`config.mk`:
```
export PLATFORM = asap7
export DESIGN_NAME = mc_control_unit
export DESIGN_NICKNAME = d
export VERILOG_FILES = /design/src/rtl/mc_control_unit.sv
export SDC_FILE = /design/constraint.sdc
export NUM_CORES = 1
export LEC_CHECK = 0
export BUFFER_PORTS_ARGS = -buffer_cell BUFx2_ASAP7_75t_R
export CELL_PAD_IN_SITES_DETAIL_PLACEMENT = 1
export CELL_PAD_IN_SITES_GLOBAL_PLACEMENT = 2
export CORE_MARGIN = 2
export CORE_UTILIZATION = 30
export CORNER = WC
export DETAILED_ROUTE_END_ITERATION = 12
export HOLD_SLACK_MARGIN = 15.0
export PLACE_DENSITY_LB_ADDON = 0.1
export SETUP_SLACK_MARGIN = 10.0
export SLEW_MARGIN = 20
export SYNTH_ARGS = -nofsm -noshare
export SYNTH_HDL_FRONTEND = slang
export SYNTH_SLANG_ARGS = --single-unit
```
`constraint.sdc`:
```
# times in ps, capacitances in fF
create_clock -name clk -period 460 [get_ports clk]
set_input_delay 46 -clock clk [delete_from_list [all_inputs] [get_ports clk]]
set_output_delay 46 -clock clk [all_outputs]
set_load 5 [all_outputs]
```
`src/rtl/mc_control_unit.sv`:
```
// Multicycle control FSM for the 16-bit datapath: fetch/decode/execute/mem/writeback
// sequencing with a memory-ready handshake and an optional wait watchdog.
module mc_control_unit #(
    parameter int WAIT_LIMIT = 15
) (
    input  logic       clk,
    input  logic       rst,
    input  logic [3:0] opcode,
    input  logic [2:0] func,
    input  logic       zero,
    input  logic       mem_ready,
    output logic       pc_write,
    output logic       pc_write_cond,
    output logic [1:0] pc_src,
    output logic       i_or_d,
    output logic       mem_read,
    output logic       mem_write,
    output logic       ir_write,
    output logic       reg_write,
    output logic [1:0] reg_dst,
    output logic [1:0] mem_to_reg,
    output logic       alu_src_a,
    output logic [1:0] alu_src_b,
    output logic [2:0] alu_sel,
    output logic       instr_done,
    output logic       illegal_op,
    output logic       mem_timeout,
    output logic [3:0] state_dbg
);
    // Memory handshake: in FETCH/MEMRD/MEMWR the request is held every cycle;
    // the access completes in the cycle mem_ready=1 and the FSM leaves the state.
    typedef enum logic [3:0] {
        S_FETCH, S_DECODE, S_MEMADR, S_MEMRD, S_MEMWB, S_MEMWR,
        S_REXE, S_RWB, S_IEXE, S_IWB, S_BEQ, S_JUMP
    } state_t;

    localparam logic [3:0] OP_RTYPE = 4'd0, OP_ADDI = 4'd1, OP_LW = 4'd2,
                           OP_SW = 4'd3, OP_BEQ = 4'd4, OP_J = 4'd5;
    localparam int CW = (WAIT_LIMIT < 2) ? 1 : $clog2(WAIT_LIMIT + 1);
    localparam logic [CW-1:0] LIMIT = CW'(WAIT_LIMIT);

    state_t        state, state_nxt;
    logic [CW-1:0] wait_cnt, wait_cnt_nxt;
    logic          waiting, timeout;

    // The branch decision is made in the datapath; zero is not needed here.
    logic unused_zero;
    assign unused_zero = zero;
    assign state_dbg   = state;

    always_ff @(posedge clk) begin
        if (rst) begin
            state    <= S_FETCH;
            wait_cnt <= '0;
        end else begin
            state    <= state_nxt;
            wait_cnt <= wait_cnt_nxt;
        end
    end

    always_comb begin
        waiting = ((state == S_FETCH) || (state == S_MEMRD) || (state == S_MEMWR)) && !mem_ready;
        timeout = (WAIT_LIMIT != 0) && waiting && (wait_cnt == LIMIT);
        // Saturate so an unlimited wait never wraps the counter.
        if (!waiting || timeout)          wait_cnt_nxt = '0;
        else if (wait_cnt != {CW{1'b1}})  wait_cnt_nxt = wait_cnt + CW'(1);
        else                              wait_cnt_nxt = wait_cnt;
    end

    always_comb begin
        state_nxt     = state;
        pc_write      = 1'b0;
        pc_write_cond = 1'b0;
        pc_src        = 2'b00;
        i_or_d        = 1'b0;
        mem_read      = 1'b0;
        mem_write     = 1'b0;
        ir_write      = 1'b0;
        reg_write     = 1'b0;
        reg_dst       = 2'b00;
        mem_to_reg    = 2'b00;
        alu_src_a     = 1'b0;
        alu_src_b     = 2'b00;
        alu_sel       = 3'b000;
        instr_done    = 1'b0;
        illegal_op    = 1'b0;
        mem_timeout   = 1'b0;
        if (!rst) begin
            case (state)
                S_FETCH: begin
                    mem_read  = 1'b1;
                    alu_src_b = 2'b01;
                    if (mem_ready) begin
                        ir_write  = 1'b1;
                        pc_write  = 1'b1;
                        state_nxt = S_DECODE;
                    end else if (timeout) begin
                        mem_timeout = 1'b1;
                    end
                end
                S_DECODE: begin
                    alu_src_b = 2'b11;
                    case (opcode)
                        OP_RTYPE:     state_nxt = S_REXE;
                        OP_ADDI:      state_nxt = S_IEXE;
                        OP_LW, OP_SW: state_nxt = S_MEMADR;
                        OP_BEQ:       state_nxt = S_BEQ;
                        OP_J:         state_nxt = S_JUMP;
                        default: begin
                            illegal_op = 1'b1;
                            state_nxt  = S_FETCH;
                        end
                    endcase
                end
                S_MEMADR: begin
                    alu_src_a = 1'b1;
                    alu_src_b = 2'b10;
                    state_nxt = (opcode == OP_SW) ? S_MEMWR : S_MEMRD;
                end
                S_MEMRD: begin
                    i_or_d   = 1'b1;
                    mem_read = 1'b1;
                    if (mem_ready) begin
                        state_nxt = S_MEMWB;
                    end else if (timeout) begin
                        mem_timeout = 1'b1;
                        state_nxt   = S_FETCH;
                    end
                end
                S_MEMWB: begin
                    reg_write  = 1'b1;
                    mem_to_reg = 2'b01;
                    instr_done = 1'b1;
                    state_nxt  = S_FETCH;
                end
                S_MEMWR: begin
                    i_or_d    = 1'b1;
                    mem_write = 1'b1;
                    if (mem_ready) begin
                        instr_done = 1'b1;
                        state_nxt  = S_FETCH;
                    end else if (timeout) begin
                        mem_timeout = 1'b1;
                        state_nxt   = S_FETCH;
                    end
                end
                S_REXE: begin
                    alu_src_a = 1'b1;
                    alu_sel   = func;
                    state_nxt = S_RWB;
                end
                S_RWB: begin
                    reg_write  = 1'b1;
                    reg_dst    = 2'b01;
                    instr_done = 1'b1;
                    state_nxt  = S_FETCH;
                end
                S_IEXE: begin
                    alu_src_a = 1'b1;
                    alu_src_b = 2'b10;
                    state_nxt = S_IWB;
                end
                S_IWB: begin
                    reg_write  = 1'b1;
                    instr_done = 1'b1;
                    state_nxt  = S_FETCH;
                end
                S_BEQ: begin
                    alu_src_a     = 1'b1;
                    alu_sel       = 3'b001;
                    pc_write_cond = 1'b1;
                    pc_src        = 2'b01;
                    instr_done    = 1'b1;
                    state_nxt     = S_FETCH;
                end
                S_JUMP: begin
                    pc_write   = 1'b1;
                    pc_src     = 2'b10;
                    instr_done = 1'b1;
                    state_nxt  = S_FETCH;
                end
                default: state_nxt = S_FETCH;
            endcase
        end
    end
endmodule

```
## Yosys cells after proc, flatten, opt, wreduce, memory -nomap -nowiden

Cells that the tools add are included.

| word-level totals | value |
|---|---|
| flip-flop bits (word level) | 8 |
| bits of input ports | 11 |
| output and inout bits | 26 |
| word-level logic and storage cells | 84 |

| cells by class | value |
|---|---|
| $add $sub $neg | 1 |
| equality and inequality tests | 19 |
| multiplexer cells | 43 |
| reduce and logical (&&, ||, !) cells | 19 |

Operators by type and width:

| cell | count |
|---|---|
| 2-to-1 mux 1 bit | 28 |
| one-hot mux 4 bit (7 select lines) | 1 |
| equality test 4 x 3 -> 1 bit (second input constant) | 6 |
| equality test 4 bit (second input constant) | 5 |
| one-hot mux 4 bit (5 select lines) | 1 |
| equality test 4 x 2 -> 1 bit (second input constant) | 4 |
| 2-to-1 mux 4 bit | 4 |
| OR reduction 2 bit | 5 |
| equality test 4 x 1 -> 1 bit (second input constant) | 2 |
| logical NOT 4 bit | 2 |
| 2-to-1 mux 3 bit | 2 |
| one-hot mux 2 bit (3 select lines) | 1 |
| one-hot mux 3 bit (2 select lines) | 1 |
| OR reduction 3 bit | 2 |
| OR reduction 6 bit | 1 |
| OR reduction 5 bit | 1 |
| adder 4 x 1 -> 4 bit (second input constant) | 1 |
| 2-to-1 mux 2 bit | 2 |
| inequality test 4 bit (second input constant) | 1 |
| one-hot mux 1 bit (2 select lines) | 2 |
| one-hot mux 2 bit (2 select lines) | 1 |
| OR reduction 4 bit | 1 |
| logical OR 1 bit | 3 |
| logical AND 1 bit | 2 |
| 2 further kinds | 3 |

## Logic depth before layout (Yosys ltp)

| depth | value |
|---|---|
| depth in word-level cells | 9 |
| gate-level depth with buffers | 5 |

## Least setup slack after synthesis

Ideal clock, no wire load.

| timing | value |
|---|---|
| path kind | reg-to-output |
| start | register state[1], in the netlist state_dbg[1] |
| end | output alu_src_b[1] |
| data arrival time | 314.3 ps |
| data required time | 414.0 ps |
| path slack | 99.7 ps |
| stages on the path, launching flop included | 5 |
| path buffers | 1 |
| cell sequence | DFFHQNx1 BUFx3 XNOR2x2 NAND2x1 AND4x1 |

| between the ends | value |
|---|---|
| cells in the longest elaborated chain, start to end | 4 |
| elaborated cells between the ends (all ways) | 7 |
| classes of those cells | 3 x eq/ne; 2 x mux; 2 x reduce/logical |

RTL lines:

| element | RTL line | text |
|---|---|---|
| start: declaration | 42 | `state_t state, state_nxt;` |
| start signal: assignment | 56 | `state <= state_nxt;` |
| equality test 4 bit / equality test 4 x 2 -> 1 bit (equally long branches) | 89 | `case (state)` |
| OR reduction 2 bit (no line) | - |  |
| one-hot mux 2 bit (3 select lines) (*) | 89 |  |
| 2-to-1 mux 2 bit (*) | 88 | `if (!rst) begin` |
| end: declaration | 23 | `output logic [1:0] alu_src_b,` |

Every way passes the cells marked *; elsewhere a longest branch is shown, timed or not.

## Final worst setup path

| timing | value |
|---|---|
| start | register state[0], in the netlist state_dbg[0] |
| end | output instr_done |

| between the ends | value |
|---|---|
| cells in the longest elaborated chain, start to end | 4 |
| elaborated cells between the ends (all ways) | 9 |
| classes of those cells | 6 x eq/ne; 2 x mux; 1 x reduce/logical |

RTL lines:

| element | RTL line | text |
|---|---|---|
| equality test 4 bit / equality test 4 x 3 -> 1 bit (equally long branches) | 89 |  |
| OR reduction 5 bit (no line) | - |  |
| one-hot mux 1 bit (2 select lines) (*) | 89 |  |
| 2-to-1 mux 1 bit (*) | 88 |  |
| end: declaration | 25 | `output logic instr_done,` |

Marked as above.

==> flow_summary_export.csv <==
group,metric,value,unit
run_status,status,"finished clean",
floorplanning,die_area,104,um2
grt,grt_overflow,0,
clock_network,cts_made_buffers,3,
sta,worst_pin_slew,104,ps
placement,io_buffer_count,33,
drt,drt_iter0_markers,17,
sta,finalWorstSetupSlack,21.0,ps
clock_network,clkSinkCount,8,
worst_setup_path,worstSetupPathType,"flop to primary output",
sta,fin_worst_hold_slack,65.8,ps
sta,finalHoldViolCount,0,
yosys,syn_area,11.5,um2
power_and_ir_drop,power_density,2980,nW/um2
sta,slew_viol_final,0,
yosys,ys.flop_type,"DFFHQNx1",
drt,route.detailed.drc,0,
layout,postLayoutCellArea,16.0,um2
power_and_ir_drop,leakagePower,0.241,uW
sta,max_slew_margin,67.5,%
worst_setup_path,endpoint_kind,"primary output",
placement,place_hpwl,289,um
floorplanning,io_pins,37,
worst_setup_path,cp.required,414,ps
placement,gp_congestion,0.512,
layout,layout-drive-gt1-share,60.4,%
placement,post-place-ws,60.8,ps
drt,drtPass1Iterations,3,
sta,rsz0062_at_grt,"no",
layout,area_delta_synth_final,39.2,%
worst_setup_path,worst-path-max-fanout,7,
floorplanning,coreArea,36.2,um2
power_and_ir_drop,power,47.5,uW
yosys,synth_simple_gate_area_share,41.5,%
drt,vias_per_cell,5.93,
job,max-cap-violations,0,
floorplanning,die_w,10.2,um
sta,finalCriticalPeriod,439,ps
power_and_ir_drop,vdd_drop_max,0.000879,V
layout,n_fill_cell,296,
clock_network,cts.path.max_buffers,2,
grt,grt_pass1_wl,541,um
sta,max_freq,2280,MHz
drt,routed_wl,341,um
hold_path,hp-class,"input pin to flop",
clock_network,root_buffer,"BUFx2",
worst_setup_path,crit_arrival,393,ps
yosys,synthCells,106,
yosys,synth_compound_area_share,23.0,%
clock_network,clock_latency,55,ps
yosys,synth-seq-area-share,20.4,%
layout,fin_nets,162,
yosys,async_reset_ff_share,0,%
drt,num_vias,1145,
drt,avgRoutedWirePerCell,1.77,um
yosys,synth_warnings,1,
grt,grt_pass1_vias,1147,
clock_network,htreeDepth,1,
yosys,synth_cell_types,29,
sta,clock_skew,3.13,ps
yosys,synth_comb_area_leader,"simple AND/OR/NAND/NOR gates",
drt,ant_nets,0,
floorplanning,start_util,31.6,%
floorplanning,die-height,10.2,um
sta,fin_crit_sh,95.4,%
sta,setup_viol,0,
clock_network,clk_pin_slew,24,ps
yosys,ys_ff_latch,8,
yosys,synth_xor_area_share,4.33,%
clock_network,cts_tree,"built",
placement,place_area,15.0,um2
yosys,synth_fa_ha_area_share,0,%
grt,grt_use_total,4.09,%
floorplanning,rows,22,
layout,antenna_cells,0,
sta,finalSetupTns,0,ps
worst_setup_path,cp-start-kind,"flop",
grt,grt_max_degree,10,
yosys,synth_area_per_cell,0.108,um2
## kinds of logic after synthesis
logic type	Yosys count
buf+inv	20
flops	8
xor+xnor	3
other cells	1
compound gates	22
simple gates	52
## layout make-up
type                    instances  area, um2  share of cell area (%)
well taps                      44       1.28                    8.04
repair buffers                 47       3.54                    22.2
multi-input cells              77       7.90                    49.5
clock buffers                   3      0.219                    1.37
inverters                      12      0.569                    3.56
flip-flops and latches          8       2.35                    14.7
tie cells                       2     0.0875                   0.548
## where the power goes
group | total [uW] | internal, uW | switching, uW
sequential | 18.1 | 17.1 | 0.937
clock | 10.5 | 5.18 | 5.32
combinational | 18.9 | 8.37 | 10.3
## critical path: stages (launching register included)
cell and delay (ps):
DFFHQNx1 99, BUFx2 55, OR3x1 47, OA211x2 56
OA21x2 38, BUFx2 41
## flip-flops by register name, summed over array words and instances, names as in the netlist
register   cells
state_dbg      4
wait_cnt       4
## Yosys cell counts, types with 2 or more instances
master / instances / share of area, %
OA31x2: 2 / 3.8
OA21x2: 6 / 5.3
INVx1: 9 / 3.4
AND3x1: 14 / 11
AO32x1: 3 / 3.1
AND2x2: 15 / 11
NAND2x1: 2 / 1.5
OA211x2: 3 / 3.1
BUFx3: 3 / 2.3
AO21x1: 4 / 3.1
OR3x1: 3 / 2.3
AND3x2: 3 / 2.7
BUFx2: 5 / 3.2
INVx2: 3 / 1.5
AND4x1: 5 / 4.5
NOR2x1: 5 / 3.8
DFFHQNx1: 8 / 20
OR4x1: 2 / 1.8
## timing repair
| item | 4_1_cts | 5_1_grt |
|---|---|---|
| hold buffers | 0 | 0 |
| pin swaps | 0 | 2 |
| resized for setup | 1 | 7 |
| setup buffers | 3 | 5 |
| setup endpoints to repair | 5 | 5 |
## cell usage in the layout, fill, tap and decap left out, drive strengths merged, types with 3 or more instances in the layout
cell,n
BUF,50
AND3,17
AND2,15
INV,12
DFFHQN,8
OA21,6
AND4,6
NOR2,5
AO21,4
OR3,3
OA211,3
AO32,3
## stage by stage
stage	utilization, %	cells
after global routing	44.0	193
after CTS	42.6	188
after detailed placement	41.4	182
final	44.0	193
after floorplan	-	107
after global placement	41.4	182
## metal layers
metal | vias to the layer above | routed length [um] | global-route usage (%)
M1 | 458 | - | -
M2 | 607 | 123 | 7.73
M3 | 62 | 163 | 8.42
M4 | 18 | 45 | 2.68
M5 | 0 | 9 | 1.03
M6 | 0 | 0 | 0
M7 | - | 0 | 0
## worst paths after layout
path | endpoint | from | depth (start not counted) | slack [ps]
max | instr_done | state_dbg[0] | 5 | 21
min | state_dbg[0] | rst | 3 | 66
max reg2reg | wait_cnt[2] | state_dbg[1] | 5 | 106
min reg2reg | wait_cnt[3] | wait_cnt[3] | 2 | 103
Power figures use the tool's default switching activity.
